==> src/rtl/pa_tcipif_pkg.sv <==
// Shared definitions for the tcipif initiator: FSM encoding, CLINT window base and register offsets.
// The optional bus timeout is enabled with the TCIPIF_MST_TIMEOUT_EN macro (see pa_tcipif_mst.sv).
package pa_tcipif_pkg;

    localparam logic [1:0] ST_IDLE_ENC = 2'd0;
    localparam logic [1:0] ST_BUS_ENC  = 2'd1;
    localparam logic [1:0] ST_RESP_ENC = 2'd2;

    typedef enum logic [1:0] {
        ST_IDLE = ST_IDLE_ENC,
        ST_BUS  = ST_BUS_ENC,
        ST_RESP = ST_RESP_ENC
    } tcipif_state_e;

    localparam logic [31:0] CLINT_BASE_DFLT  = 32'hE000_0000;
    localparam int          TIMEOUT_CYC_DFLT = 16;

    localparam logic [15:0] CLINT_MSIP       = 16'h0000;
    localparam logic [15:0] CLINT_MTIMECMPLO = 16'h4000;
    localparam logic [15:0] CLINT_MTIMECMPHI = 16'h4004;
    localparam logic [15:0] CLINT_MTIMELO    = 16'hbff8;
    localparam logic [15:0] CLINT_MTIMEHI    = 16'hbffc;

    // A request targets the CLINT only if it falls in the 64KB window and is word aligned.
    function automatic logic clint_hit(input logic [15:0] addr_hi, input logic [1:0] addr_lo,
                                       input logic [15:0] base_hi);
        return (addr_hi == base_hi) && (addr_lo == 2'b00);
    endfunction

endpackage

==> src/rtl/pa_tcipif_mst_tmo.sv <==
// Bus-phase timeout counter for the tcipif initiator; only instantiated when
// TCIPIF_MST_TIMEOUT_EN is defined.
module pa_tcipif_mst_tmo #(
    parameter int TIMEOUT_CYC = 16
) (
    input  logic i_clk,
    input  logic i_rst,
    input  logic i_clr,
    input  logic i_inc,
    output logic o_expire
);

    localparam logic [4:0] LAST_CNT = 5'(TIMEOUT_CYC - 1);

    logic [4:0] r_cnt;

    always_ff @(posedge i_clk or posedge i_rst) begin
        if (i_rst) begin
            r_cnt <= 5'd0;
        end else if (i_clr) begin
            r_cnt <= 5'd0;
        end else if (i_inc) begin
            r_cnt <= r_cnt + 5'd1;
        end
    end

    // Fires in the cycle whose increment would reach TIMEOUT_CYC, so sel is high exactly TIMEOUT_CYC cycles.
    assign o_expire = i_inc && (r_cnt == LAST_CNT);

endmodule

==> src/rtl/pa_tcipif_mst.sv <==
// Initiator end of the tcipif link to the CLINT: one request in flight, decode, bus phase, response.
// Define TCIPIF_MST_TIMEOUT_EN to abort a bus phase that gets no cmplt within TIMEOUT_CYC cycles.
module pa_tcipif_mst
    import pa_tcipif_pkg::*;
#(
    parameter logic [31:0] CLINT_BASE  = CLINT_BASE_DFLT,
    parameter int          TIMEOUT_CYC = TIMEOUT_CYC_DFLT
) (
    input  logic        forever_cpuclk,
    input  logic        cpurst,
    input  logic        lsu_tcipif_req_vld,
    input  logic [31:0] lsu_tcipif_addr,
    input  logic        lsu_tcipif_write,
    input  logic [31:0] lsu_tcipif_wdata,
    output logic        tcipif_lsu_req_rdy,
    output logic        tcipif_lsu_resp_vld,
    output logic [31:0] tcipif_lsu_rdata,
    output logic        tcipif_lsu_err,
    input  logic        lsu_tcipif_resp_rdy,
    output logic        tcipif_clint_sel,
    output logic [15:0] tcipif_clint_addr,
    output logic        tcipif_clint_write,
    output logic [31:0] tcipif_clint_wdata,
    input  logic        clint_tcipif_cmplt,
    input  logic [31:0] clint_tcipif_rdata,
    output logic [1:0]  o_dbg_state
);

    // Handshakes: a transfer happens on a rising edge where valid && ready; valid never waits on ready
    // and payload is held stable while valid is high and ready is low.

    tcipif_state_e r_state;
    logic          r_req_rdy;
    logic          r_resp_vld;
    logic [31:0]   r_rdata;
    logic          r_err;
    logic          r_sel;
    logic [15:0]   r_addr;
    logic          r_write;
    logic [31:0]   r_wdata;

    logic w_accept;
    logic w_hit;
    logic w_tmo_expire;

    assign w_accept = lsu_tcipif_req_vld && r_req_rdy;
    assign w_hit    = clint_hit(lsu_tcipif_addr[31:16], lsu_tcipif_addr[1:0], CLINT_BASE[31:16]);

`ifdef TCIPIF_MST_TIMEOUT_EN
    pa_tcipif_mst_tmo #(
        .TIMEOUT_CYC (TIMEOUT_CYC)
    ) u_tmo (
        .i_clk    (forever_cpuclk),
        .i_rst    (cpurst),
        .i_clr    (w_accept),
        .i_inc    ((r_state == ST_BUS) && !clint_tcipif_cmplt),
        .o_expire (w_tmo_expire)
    );
`else
    assign w_tmo_expire = 1'b0;
`endif

    always_ff @(posedge forever_cpuclk or posedge cpurst) begin
        if (cpurst) begin
            r_state    <= ST_IDLE;
            r_req_rdy  <= 1'b1;
            r_resp_vld <= 1'b0;
            r_rdata    <= 32'd0;
            r_err      <= 1'b0;
            r_sel      <= 1'b0;
            r_addr     <= 16'd0;
            r_write    <= 1'b0;
            r_wdata    <= 32'd0;
        end else begin
            case (r_state)
                ST_IDLE: begin
                    if (w_accept) begin
                        r_req_rdy <= 1'b0;
                        if (w_hit) begin
                            r_state <= ST_BUS;
                            r_sel   <= 1'b1;
                            r_addr  <= lsu_tcipif_addr[15:0];
                            r_write <= lsu_tcipif_write;
                            r_wdata <= lsu_tcipif_wdata;
                        end else begin
                            // Decode miss answers directly without touching the bus.
                            r_state    <= ST_RESP;
                            r_resp_vld <= 1'b1;
                            r_err      <= 1'b1;
                            r_rdata    <= 32'd0;
                        end
                    end
                end
                ST_BUS: begin
                    if (clint_tcipif_cmplt || w_tmo_expire) begin
                        r_state    <= ST_RESP;
                        r_sel      <= 1'b0;
                        r_addr     <= 16'd0;
                        r_write    <= 1'b0;
                        r_wdata    <= 32'd0;
                        r_resp_vld <= 1'b1;
                        // cmplt takes priority over a coincident timeout.
                        r_err      <= !clint_tcipif_cmplt;
                        r_rdata    <= (clint_tcipif_cmplt && !r_write) ? clint_tcipif_rdata : 32'd0;
                    end
                end
                ST_RESP: begin
                    if (lsu_tcipif_resp_rdy) begin
                        r_state    <= ST_IDLE;
                        r_resp_vld <= 1'b0;
                        r_err      <= 1'b0;
                        r_rdata    <= 32'd0;
                        r_req_rdy  <= 1'b1;
                    end
                end
                default: begin
                    r_state   <= ST_IDLE;
                    r_req_rdy <= 1'b1;
                end
            endcase
        end
    end

    assign tcipif_lsu_req_rdy  = r_req_rdy;
    assign tcipif_lsu_resp_vld = r_resp_vld;
    assign tcipif_lsu_rdata    = r_rdata;
    assign tcipif_lsu_err      = r_err;
    assign tcipif_clint_sel    = r_sel;
    assign tcipif_clint_addr   = r_addr;
    assign tcipif_clint_write  = r_write;
    assign tcipif_clint_wdata  = r_wdata;
    assign o_dbg_state         = r_state;

endmodule

==> config.mk <==
export PLATFORM = ihp-sg13g2
export DESIGN_NAME = pa_tcipif_mst
export DESIGN_NICKNAME = d
export VERILOG_FILES = /design/src/rtl/pa_tcipif_pkg.sv /design/src/rtl/pa_tcipif_mst_tmo.sv /design/src/rtl/pa_tcipif_mst.sv
export SDC_FILE = /design/constraint.sdc
export NUM_CORES = 1
export LEC_CHECK = 0
export BUFFER_PORTS_ARGS = -buffer_cell sg13g2_buf_2
export CORE_MARGIN = 35
export CORE_UTILIZATION = 44
export DETAILED_ROUTE_END_ITERATION = 8
export HOLD_SLACK_MARGIN = 0.05
export PLACE_DENSITY_LB_ADDON = 0.2
export RECOVER_POWER = 100
export SYNTH_ARGS = -nofsm -noshare
export SYNTH_HDL_FRONTEND = slang
export SYNTH_SLANG_ARGS = --single-unit
==> constraint.sdc <==
create_clock -name forever_cpuclk -period 2 [get_ports forever_cpuclk]
set_clock_uncertainty 0.1 [all_clocks]
set_input_delay 0.2 -clock forever_cpuclk [delete_from_list [all_inputs] [get_ports forever_cpuclk]]
set_output_delay 0.2 -clock forever_cpuclk [all_outputs]
set_load 0.03 [all_outputs]
==> results of run 1 <==
[area by class of cell]
| cell class | instances | area (um2) | area share, % |
|---|---|---|---|
| clock inverters | 9 | 48.99 | 0.4459 |
| flip-flops and latches | 87 | 4262 | 38.79 |
| repair buffers | 348 | 3451 | 31.41 |
| clock buffers | 17 | 391.9 | 3.567 |
| multi-input cells | 279 | 2620 | 23.85 |
| inverters | 39 | 212.3 | 1.932 |
[logic make-up (layout without fill, tap and decap cells)]
group	after synthesis	in the layout	synth area share, %
flops	87	87	57.40
buf+inv	82	413	7.184
compound gates	120	120	15.60
simple gates	159	159	19.82
[final timing paths]
path / to / from
max reg2reg: tcipif_clint_addr[6]$_DFFE_PP0P_ / o_dbg_state[0]$_DFFE_PP0P_
min reg2reg: tcipif_clint_addr[1]$_DFFE_PP0P_ / tcipif_clint_addr[1]$_DFFE_PP0P_
min: tcipif_clint_addr[1]$_DFFE_PP0P_ / tcipif_clint_addr[1]$_DFFE_PP0P_
max: tcipif_clint_wdata[12]$_DFFE_PP0P_ / lsu_tcipif_req_vld
max in group asynchronous: tcipif_clint_addr[14]$_DFFE_PP0P_ / cpurst
min in group asynchronous: tcipif_clint_wdata[22]$_DFFE_PP0P_ / cpurst
[state kept, by name, indices dropped and copies added (netlist names)]
signal               count
o_dbg_state              2
tcipif_clint_wdata      32
tcipif_clint_addr       16
tcipif_lsu_err           1
tcipif_clint_sel         1
tcipif_lsu_req_rdy       1
tcipif_clint_write       1
tcipif_lsu_rdata        32
tcipif_lsu_resp_vld      1
[worst min-delay path, stage by stage, from the launching register on]
cell and delay (ns):
dfrbpq_1 0.18, nand2_1 0.03, nor2_1 0.03
[through the flow]
stage | util, % | total power (uW) | worst slack [ns] | cell area, um2
after global placement | 58.11 | 2522 | 0.3792 | 9395
after global routing | 67.96 | 3766 | 0.2718 | 10990
after CTS | 69.12 | 3692 | 0.4424 | 11170
final | 67.96 | 3663 | 0.4325 | 10990
after detailed placement | 58.11 | 2524 | 0.2895 | 9395
after floorplan | - | 2430 | 0.6619 | 7428
[cell usage in the layout, fill, tap and decap left out]
| master | Yosys | routed |
|---|---|---|
| nand3_1 | 1 | 1 |
| nor4_2 | 2 | 1 |
| nor2_1 | 6 | 6 |
| dfrbpq_1 | 87 | 87 |
| or4_1 | 2 | 2 |
| or2_1 | 3 | 3 |
| a22oi_1 | 34 | 34 |
| a221oi_1 | 1 | 1 |
| inv_1 | 39 | 48 |
| a21o_1 | 1 | 1 |
| and3_1 | 1 | 1 |
| buf_8 | 0 | 16 |
| nor2b_1 | 2 | 2 |
| o21ai_1 | 83 | 83 |
| nor3_1 | 2 | 2 |
| buf_4 | 0 | 1 |
| nand2_1 | 52 | 52 |
| a21oi_1 | 1 | 1 |
| and2_1 | 32 | 32 |
| nor4_1 | 0 | 1 |
| buf_1 | 38 | 166 |
| dlygate4sd3_1 | 0 | 82 |
| buf_2 | 5 | 100 |
| nand2b_1 | 6 | 6 |
| nand4_1 | 48 | 48 |
| nand3b_1 | 2 | 2 |
[cells in the mapped netlist]
| cell type | count | area (um2) |
|---|---|---|
| a21o_1 | 1 | 12.70 |
| a21oi_1 | 1 | 9.072 |
| a221oi_1 | 1 | 14.52 |
| a22oi_1 | 34 | 368.9 |
| and2_1 | 32 | 290.3 |
| and3_1 | 1 | 12.70 |
| buf_1 | 38 | 275.8 |
| buf_2 | 5 | 45.36 |
| dfrbpq_1 | 87 | 4262 |
| inv_1 | 39 | 212.3 |
| nand2_1 | 52 | 377.4 |
| nand2b_1 | 6 | 54.43 |
| nand3_1 | 1 | 9.072 |
| nand3b_1 | 2 | 25.40 |
| nand4_1 | 48 | 522.5 |
| nor2_1 | 6 | 43.55 |
| nor2b_1 | 2 | 18.14 |
| nor3_1 | 2 | 18.14 |
| nor4_2 | 2 | 43.55 |
| o21ai_1 | 83 | 753.0 |
| or2_1 | 3 | 27.22 |
| or4_1 | 2 | 29.03 |
[repair_timing]
action | in CTS | in global routing
hold buffers | 82 | 0
setup endpoints to repair | 0 | 0
hold endpoints to repair | 83 | 0
[power by group]
part | internal (uW) | total (uW) | switching (uW)
registers | 2360 | 2360 | 3.00
clock network | 616 | 1070 | 451
logic | 149 | 232 | 82.2
total | 3130 | 3660 | 537
[metal layers]
metal	vias to the layer above	global-route usage, %	wire length (um)
Metal5	-	0	0
Metal4	0	0.1875	599
Metal3	110	12.75	10870
Metal2	2055	19.38	12690
Metal1	2289	-	-
==> results, run 1 <==
- The run finished, with violations left.
- The final reports fail on fanout limit.
- After routing, the total negative slack on setup checks comes to 0 ns.
- The design received a total of 0 well taps at floorplan.
- The total via count after detailed routing is 4454.
- Averaged over all synthesized cells, the footprint is 16.58 um2.
- The number of cells after detailed placement is 671.
- The count of final hold-check violations came to 0.
- The HPWL after detailed placement is 18980 um.
- The detailed router finished its first iteration with 244 violations.
- The number of setup buffers added after CTS is 0.
- Across every metal layer, demand over resource in global routing totals 7.905%.
- The number of nets in the synthesized netlist is 550.
- Setup repair after global routing left no endpoint under its margin.
- The number of cells on the worst hold path is 2.
- In this run, distinct cell masters in the synthesized netlist total 22.
- The delay contributed by the slowest stage of the critical path is 0.36 ns.
- The worst-case IR drop observed on VDD is 4.143 mV.
- The count of input and output buffers is 188.
- The final critical path takes up 78.38% of the cycle.
- At the pin with the least slew margin, the transition time is 0.4383 ns.
- The worst-path cell with the longest stage delay is dlygate4sd3_1.
- The total of fill cells in the finished design is 822.
- The path class of the tightest hold or removal check is flip-flop to flip-flop.
- 0 antenna diodes ended up in the layout.
- The iteration count of the initial detailed-routing pass is 4.
- The number of buffers and inverters on the critical path is 4.
- Counting stages on the worst path, the most repeated cell is buf_1.
- The die height is 199.9 um.
- The count of final setup violators is 0.
- The CTS tree is built.
- The final cell count without fillers is 779.
- The area of the mapped netlist is 7426 um2.
- Dividing the detail-routed wire length by the instance count gives 31.02 um.
- For this configuration, the core starts out at a cell density of 45.94%.
- The mean number of vias per cell is 5.718.
- The kind of start point of the critical path is an input port.
- The count of final max-slew check failures came to 0.
- The top cell family by delay on the critical path is buffers and inverters.
- The total of warnings raised by yosys is 1.
- The number of max-fanout violations in the final report is 1.
- Post-CTS repair changed the size of 0 cells.
- The clock root buffer is buf_4.
- The number of cells on the worst reg-to-reg path is 7.
- The biggest fanout along the worst timing path is 8.
- The number of nets in the finished design is 874.
- Counting I/O delays and the setup requirement, the final critical path takes 1.568 ns.
- Derived from the worst setup path, the maximum achievable clock frequency is 0.6379 GHz.
- Clock latency on the worst-skew pair, taken at its later pin, is 0.33 ns.
- The clock net sink count is 87.
- The element type at the critical path end is a flip-flop.
- The deepest clock path buffer count is 2.
- Walking the worst path, the cells encountered are dlygate4sd3_1, buf_1, nand2b_1, nor2_1, buf_1, buf_1, nand4_1, o21ai_1.
- The number of clock buffers inserted by TritonCTS is 17.
- Across all hold checks on the routed design, the worst slack comes to 0.1700 ns.
- Entering global routing, the biggest net connects 17 pins.
- In this run the standard cell core region covers 16170 um2.
- The weighted congestion reported at the end of routability-driven placement is 0.6004.
- The clock transition at the register clock pins on the worst setup and hold paths after CTS is 0.03 ns.
- The cell count after synthesis came out at 448.
- The first-pass GRT wire length is 34990 um.
- The aggregate routed wire length is 24160 um.
- Across the run, the number of max-cap violations was 0.
- The arrival time of data at the critical path endpoint is 1.67 ns.
- The number of nets with antenna violations after routing is 0.
- After synthesis the netlist holds a flip-flop and latch count of 87.
- The max-slew headroom at the worst pin is 82.52%.
- The H-tree was split into 4 levels.
- Sequential cells were found to cover 57.40% of the synthesized design area.
- The horizontal die dimension is 199.9 um.
- The die covers 39970 um2.
- The remaining global-route overflow is 0.
- The fraction of layout cells with a size suffix above 1 is 15.15%.
- The area added between synthesis and finish is 47.94%.
- The initial antenna violation count is 0.
- Setup slack on the worst reg-to-reg path comes out at 0.44 ns.
- The ratio of total power to cell area is 333.4 nW/um2.
- The number of global-route vias before repair is 4626.
- The static power due to leakage is 0.3964 uW.
- The start-to-end type of the worst setup path is input port to flip-flop.
- The count of pins on the block boundary is 189.
- The initialized floorplan defines 33 standard-cell rows.
- Data on the critical path is required at its endpoint by 2.10 ns.
- For this run, design rule violations remaining after detail routing come to 0.
- Counting buffers and inverters, the worst setup path is 8 cells deep.
No activity file was read; power rests on OpenSTA's default activity.
==> run 2, diff against run 1 <==
- ABC_AREA: default -> 1
- CORE_UTILIZATION: 44 -> 45
- clock period: 2 -> 1.3 ns (I/O delays scaled with it)
==> run 2 against run 1 <==
The flow still finishes with violations (fanout limit). Critical path depth up 2. Area after synthesis increased by 2.0%. Critical path type unchanged. Final area rose by 2.8%. Non-clock buffer count decreased by 7. Register-to-register slack lost 0.36 ns. Largest cell class unchanged. Combinational power rose to 15 times the previous value. Clock power increased by 53%. Sequential share of layout area down 1.0 points.
==> results, run 2 <==
- The number of nets in the finished design is 897.
- In this run the deepest clock path goes through 2 buffers.
- The HPWL after detailed placement is 17620 um.
- The internal portion of the total power is 7006 uW.
- The worst slack at placement is 0.008661 ns.
- The register cell area after layout is 4266 um2.
- The number of placed instances, taps included, is 685.
- Entering global routing, the biggest net connects 17 pins.
- The number of global-route vias before repair came to 4251.
- STA puts the critical path data arrival time at 1.36 ns.
- The global routing usage summed across all routing layers is 7.538%.
- The remaining global-route overflow is 0.
- The detail route stage leaves a number of antenna-violating nets equal to 0.
- Dividing the synthesized area by the synthesized cell count gives 16.42 um2.
- After layout, the minimum clock period comes to 1.246 ns.
- The register bit count reported by yosys is 87.
- The number of cells on the worst reg-to-reg path is 9.
- The sequential element share of the synthesized area is 56.29%.
- In the final layout, the multi-input gates occupy 2867 um2.
- The die is 199.7 um tall.
- The number of clock buffers inserted by TritonCTS is 17.
- The static power due to leakage is 0.3938 uW.
- The required time at the worst-slack endpoint is 1.41 ns.
- The transition at the pin with the smallest max-transition slack is 0.2382 ns.
- For this run, the number of standard cells in the final layout without fillers is 802.
- The fraction of layout cells with a size suffix above 1 is 26.31%.
- The proportion of power drawn by the clock network is 16.3%.
- The clock network latency to the later pin of the worst-skew pair is 0.33 ns.
- The initial DRC count is 222.
- The first global-routing pass estimated 32660 um of wire.
- The CTS tree is built.
- The leading register cell type out of synthesis is dfrbpq_1.
- The final routed wire length divided by cell count is 28.54 um.
- The flow inserted 0 tap cells.
- The worst register-to-register path ends at tcipif_clint_addr[5]$_DFFE_PP0P_.
- Of the available clock period, the critical path in the final layout requires 95.88%.
- The number of max-fanout violations in the final report came to 1.
- In this run the core area contains 33 standard-cell rows.
- The effective utilization at floorplan is 46.84%.
- The fraction of post-synthesis cell area in the top cell type by area is 56.29%.
- When the netlist entered floorplanning its net count stood at 563.
- The most common library cell in the layout ignoring fill and taps is nand2_1.
- The worst path setup slack after routing is 0.05352 ns.
- STA classifies the critical path endpoint as a flip-flop.
- The count of different cell masters after synthesis is 20.
- Derived from the worst setup path, the maximum achievable clock frequency is 0.8023 GHz.
- The flow ran to the end, but the final reports show violations.
- For this run, design rule violations remaining after detail routing come to 0.
- The worst-case IR drop observed on VDD is 14.62 mV.
- After synthesis, the most frequently instantiated cells are 142 x nand2_1, 87 x dfrbpq_1, 68 x nand2_2.
- The setup TNS is 0 ns.
- The count of final max-slew check failures came to 0.
- The classification of the worst-slack hold path is input port to flip-flop.
- The startpoint identified for the worst hold timing path is lsu_tcipif_addr[18].
- The total of warnings raised by yosys is 1.
- Setup violations remaining at the end of the flow were counted as 0.
- The slack of the worst reg-to-reg path is 0.08 ns.
- The iteration count of the initial detailed-routing pass is 4.
- The kind of start point of the critical path is an input port.
- The tool flagged a number of max-cap violations equal to 0.
- Setup repair after global routing left no endpoint under its margin.
- Routability-driven placement finished with a final weighted congestion of 0.5754.
- The launching point of the worst reg2reg path is o_dbg_state[1]$_DFFE_PP0P_.
- The ratio of total power to cell area is 891.9 nW/um2.
- The initial antenna violation count is 0.
- Final hold analysis gives a worst-case slack of 0.1210 ns.
- The end-of-flow core utilization is 69.89%.
- The routed design has 22890 um of wire.
- The routed layout has 4123 vias.
- The tree is rooted in a buf_4.
- The clock net sink count is 87.
- The H-tree was split into 4 levels.
- The combinational power share is 34.3%.
- The sink of the worst hold path is o_dbg_state[0]$_DFFE_PP0P_.
- The area of the core is 16170 um2.
- In this run the power spent charging and discharging nets is 3071 uW.
- The area added between synthesis and finish is 49.22%.
- The setup path with the least slack is of type input port to flip-flop.
- In this run the worst path has a maximum fanout of 7.
- The count of final hold-check violations is 0.
- Pin placement for this block handled 189 I/O pins.
- The number of cells on the worst hold path is 7.
- Of the total power, registers draw 49.4%.
- The total of fill cells in the finished design is 797.
- Port buffering added 188 buffers.
- The switching part of the total is 30.48%.
- The cell count after synthesis is 461.
- The max-slew headroom at the worst pin is 90.50%.
- Dividing the detail-routed via count by the number of cells gives 5.141.
- Yosys instantiated no cell more often than nand2_1.
- 0 antenna diodes ended up in the layout.
- The library cells used most frequently in the layout, excluding fill and tap cells, are 164 x nand2_1, 129 x buf_1, 114 x buf_2.
- Sorting the synthesized cells by area gives the leading types as dfrbpq_1 56%, nand2_1 14%, nand2_2 9.8%.
- The clock transition at the register clock pins on the worst setup and hold paths after CTS is 0.03 ns.
- The final reports fail on fanout limit.
- Summed over all instances, the cell type with the most area after synthesis is dfrbpq_1.
- The cell area that synthesis handed to floorplanning was 7571 um2.
- The die covers 39890 um2.
- From left edge to right edge, the die measures 199.7 um.
[run 2: changes by cell type in the layout (fill, tap and decap cells not counted), sizes merged, moves of 3 or more]
cell    before  now
nand3        1   51
a22oi       34    0
nor2b        2   48
nor2         6   16
and2        32    2
or2          3    0
nand4       48    1
o21ai       83    2
nand2       52  210
inv         48   22
nand2b       6    0
buf        283  275
[run 2: worst max path at each step]
stage                                    start                                  to  slack, ns
floorplan           o_dbg_state[1]$_DFFE_PP0P_     tcipif_lsu_resp_vld$_DFFE_PP0P_       0.09
global placement           lsu_tcipif_addr[23]  tcipif_clint_wdata[17]$_DFFE_PP0P_       0.08
detailed placement  o_dbg_state[1]$_DFFE_PP0P_    tcipif_lsu_rdata[24]$_DFFE_PP0P_      0.009
CTS                 o_dbg_state[1]$_DFFE_PP0P_    tcipif_lsu_rdata[24]$_DFFE_PP0P_      0.001
global route        o_dbg_state[1]$_DFFE_PP0P_   tcipif_clint_wdata[6]$_DFFE_PP0P_      0.007
finish                      lsu_tcipif_req_vld    tcipif_clint_addr[5]$_DFFE_PP0P_       0.05
[run 2: critical path, stage by stage]
cell           delay [ns]
dlygate4sd3_1        0.37
inv_1                0.04
o21ai_1              0.15
nand2_2              0.11
nor2_2               0.14
nand2_2              0.13
buf_8                0.12
buf_8                0.08
nand2_1              0.04
nand2_1              0.05
[run 2: layer usage]
metal	wire length (um)	global-route usage, %	share of wire [%]	vias to the layer above
Metal5	0	0	0	-
Metal4	539	0	2.4	0
Metal3	9086	10.83	40	81
Metal2	13270	20.36	58	1856
Metal1	-	-	-	2186
[run 2: power groups by stage]
stage,logic [uW],registers (uW),clock network [uW]
6_report,3450,4980,1640
5_1_grt,3760,5040,1770
4_1_cts,3550,4990,1680
3_5_place_dp,3400,5020,0
3_3_place_gp,3330,5010,0
2_1_floorplan,1330,5680,0
[run 2: cells by family after synthesis]
logic type	share of synthesized area [%]
buffers and inverters	4.889
AO/OA/AOI/OAI	0.4793
AND/OR/NAND/NOR	38.34
flip-flops	56.29
[run 2: cell type report]
class                      instances  share of cell area, %
inverter                          13                 0.6424
clock buffer                      17                  3.469
sequential                        87                  37.75
timing repair buffer             341                  32.33
clock inverter                     9                 0.4336
multi-input combinational        335                  25.37
[run 2: timing repair]
action / in CTS / in global routing
setup endpoints to repair: 0 / 50
hold buffers: 83 / 0
setup buffers: 0 / 9
gates resized for setup: 0 / 18
endpoints found under the hold margin: 84 / 0
[run 2: through the flow]
stage	total power, uW	instance area (um2)
4_1_cts	10220	11430
2_1_floorplan	7009	7573
5_1_grt	10570	11300
3_3_place_gp	8344	9636
6_report	10080	11300
3_5_place_dp	8422	9636
==> run 3, diff against run 2 <==
- CORE_UTILIZATION: 45 -> 37
- SYNTH_HIERARCHICAL: default -> 1
==> run 3 against run 2 <==
The flow still finishes with violations (fanout limit). Largest power group unchanged. Non-clock buffer count stayed put. Sequential power about the same. Cell count stayed put. Fmax fell by 0.35%. Largest cell class unchanged. Critical endpoint is now tcipif_lsu_rdata[30]$_DFFE_PP0P_. Clock-buffer cell count unchanged. Synthesized cell count did not move. Die area rose by 14%.
==> results, run 3 <==
- The horizontal die dimension is 213.1 um.
- The count of final hold-check violations is 0.
- Compared with the post-synthesis result, the final layout area differs by 53.41%.
- The flow ran to the end, but the final reports show violations.
- The die covers 45390 um2.
- The total of fill cells in the finished design is 1101.
- Of the post-synthesis cell area, the dominant cell type holds 56.29%.
- The switching part of the total is 28.89%.
- CTS placed an instance of buf_8 at the clock tree root.
- In this run the power spent charging and discharging nets is 3196 uW.
- The critical path is of the input port to flip-flop type.
- The total via count after detailed routing is 3993.
- The first-pass GRT wire length is 32520 um.
- Sequential cells were found to cover 56.29% of the synthesized design area.
- The top cell types in the final layout, fill and taps aside, are 152 x nand2_1, 127 x buf_1, 118 x buf_2.
- Across all hold checks on the routed design, the worst slack comes to 0.06360 ns.
- The smallest clock period supported by the final layout is computed as 1.251 ns.
- The number of max-fanout violations in the final report is 1.
- Across the whole layout, storage elements account for 4264 um2.
- The clock network latency to the later pin of the worst-skew pair is 0.29 ns.
- The first routing iteration left 206 violations.
- The commonest cells after synthesis are 142 x nand2_1, 87 x dfrbpq_1, 68 x nand2_2.
- The arrival time of data at the critical path endpoint is 1.33 ns.
- The register bit count reported by yosys is 87.
- The biggest fanout along the worst timing path is 8.
- The static power due to leakage is 0.6117 uW.
- The required time at the worst-slack endpoint is 1.38 ns.
- The CTS tree is built.
- Sorting the synthesized cells by area gives the leading types as dfrbpq_1 56%, nand2_1 14%, nand2_2 9.8%.
- The final critical path takes up 96.22% of the cycle.
- The synthesized design spends more area on one cell type than any other, namely dfrbpq_1.
- Setup violations remaining at the end of the flow were counted as 0.
- The number of nets in the finished design is 897.
- The final routed wire length divided by cell count is 28.25 um.
- The number of core rows is 37.
- Setup repair after global routing left no endpoint under its margin.
- Clock tree synthesis found a total of 87 sinks.
- The initial antenna violation count came to 0.
- The fraction of power consumed by sequential logic is 45.1%.
- The worst pin sits at a relative slew slack of 88.86%.
- The most common cell in the synthesized netlist is nand2_1.
- For this run the aggregate overflow at the end of global routing stands at 0.
- The congestion estimate from routability-driven global placement came to 0.5921.
- The combined area of the multi-input logic cells is 2903 um2.
- The internal power consumption is 7868 uW.
- The net count of the mapped netlist is 563.
- The leading register cell type out of synthesis is dfrbpq_1.
- The classification of the worst-slack hold path is input port to flip-flop.
- The worst-case IR drop observed on VDD is 20.51 mV.
- The count of pins on the block boundary is 189.
- The kind of start point of the critical path is an input port.
- The effective utilization at floorplan is 37.97%.
- The total of max-cap violations is 0.
- Input and output buffers added on the ports amount to 188.
- The global routing usage summed across all routing layers is 6.534%.
- The most common library cell in the layout ignoring fill and taps is nand2_1.
- The pin count of the biggest net entering global routing is 17.
- The HPWL after detailed placement is 18090 um.
- Buffers inserted during clock tree synthesis total 17.
- The number of tapcells is 0.
- Summed over all failing endpoints, the final setup total negative slack is 0 ns.
- The mean number of vias per cell is 4.979.
- The number of global-route vias before repair is 4306.
- The clock passes through at most 2 buffers.
- The die is 213.1 um tall.
- The worst setup path is captured at a flip-flop.
- In the routed design, unresolved DRC markers number 0.
- The combinational power share is 30.6%.
- The cell count after synthesis is 461.
- The average cell area after synthesis is 16.42 um2.
- Summing every instance area after synthesis gives 7571 um2.
- For this design the ratio of total power to cell area is 952.6 nW/um2.
- The fraction of layout cells with a size suffix above 1 is 28.05%.
- The region available for standard cell placement spans 19940 um2.
- The count of different cell masters after synthesis is 20.
- For the pin with the worst max-slew slack, the measured transition is 0.2793 ns.
- The aggregate routed wire length is 22650 um.
- After clock tree synthesis, the clock-pin slew on the worst setup and hold paths is 0.03 ns.
- The count of H-tree levels built during CTS is 4.
- The final reports fail on fanout limit.
- The proportion of power drawn by the clock network is 24.4%.
- The maximum clock frequency is 0.7995 GHz.
- The count of final max-slew check failures is 0.
- The total of warnings raised by yosys is 3.
- The number of antenna diodes is 0.
- In this run the remaining antenna-violating nets after routing total 0.
- The pre-antenna-repair detailed-routing pass consisted of 4 iterations.
-- run 3: cell counts after synthesis --
No cell type changed its count.
-- run 3: worst paths after layout --
path	start	to	slack, ns	depth (start not counted)
min in group asynchronous	cpurst	tcipif_lsu_resp_vld$_DFFE_PP0P_	0.24	3
worst max register to register	o_dbg_state[1]$_DFFE_PP0P_	tcipif_lsu_rdata[30]$_DFFE_PP0P_	0.07	10
worst min register to register	tcipif_clint_addr[0]$_DFFE_PP0P_	tcipif_clint_addr[0]$_DFFE_PP0P_	0.17	1
worst max-delay path	clint_tcipif_cmplt	tcipif_lsu_rdata[30]$_DFFE_PP0P_	0.05	12
worst min-delay path	lsu_tcipif_req_vld	o_dbg_state[0]$_DFFE_PP0P_	0.06	5
max in group asynchronous	cpurst	tcipif_clint_wdata[28]$_DFFE_PP0P_	0.52	4
-- run 3: kinds of logic after synthesis --
kind of cell,Yosys count,synth area share (%)
AO/OA/AOI/OAI,4,0.4793
flip-flops,87,56.29
AND/OR/NAND/NOR,331,38.34
buffers and inverters,39,4.889
-- run 3: what timing repair did --
action,CTS,global route
hold buffers,81,0
cloned,0,0
endpoints found under the setup margin,30,69
setup buffers,3,8
resized for setup,1,9
pin swaps,1,3
hold endpoints to repair,82,0
-- run 3: layout make-up --
class,count,area share (%)
clock inverter,9,0.4217
inverter,13,0.6248
sequential,87,36.71
multi-input combinational,335,24.99
clock buffer,17,6.451
timing repair buffer,341,30.80
-- run 3: critical path: stages --
cell	delay, ns
dlygate4sd3_1	0.35
buf_2	0.08
inv_1	0.05
nand2_1	0.07
nand2_2	0.07
buf_4	0.09
nor3_2	0.11
nand2_2	0.11
buf_4	0.11
buf_8	0.09
nand2_1	0.04
nand2_2	0.04
-- run 3: routing by layer --
layer / vias to the layer above / wire, um / track usage, %
Metal5: - / 0 / 0
Metal4: 0 / 201 / 0
Metal3: 26 / 10360 / 10.78
Metal2: 1790 / 12100 / 15.86
Metal1: 2177 / - / -
-- run 3: power by group through the flow --
stage | Combinational [uW] | Sequential [uW] | Clock (uW)
2_1_floorplan | 1330 | 5680 | 0
3_3_place_gp | 3360 | 5020 | 0
3_5_place_dp | 3410 | 5020 | 0
4_1_cts | 3580 | 5000 | 2750
5_1_grt | 3700 | 5050 | 2840
6_report | 3380 | 4990 | 2690
-- run 3: metrics by stage --
stage	setup slack, ns	total power (uW)	utilization (%)	instances	area [um2]
finish	0.04920	11060	58.26	802	11620
CTS	0.001075	11340	59.08	794	11780
floorplan	0.08834	7009	-	461	7573
global placement	0.003175	8383	48.31	684	9633
global route	0.002177	11590	58.26	802	11620
detailed placement	-0.03141	8429	48.31	684	9633
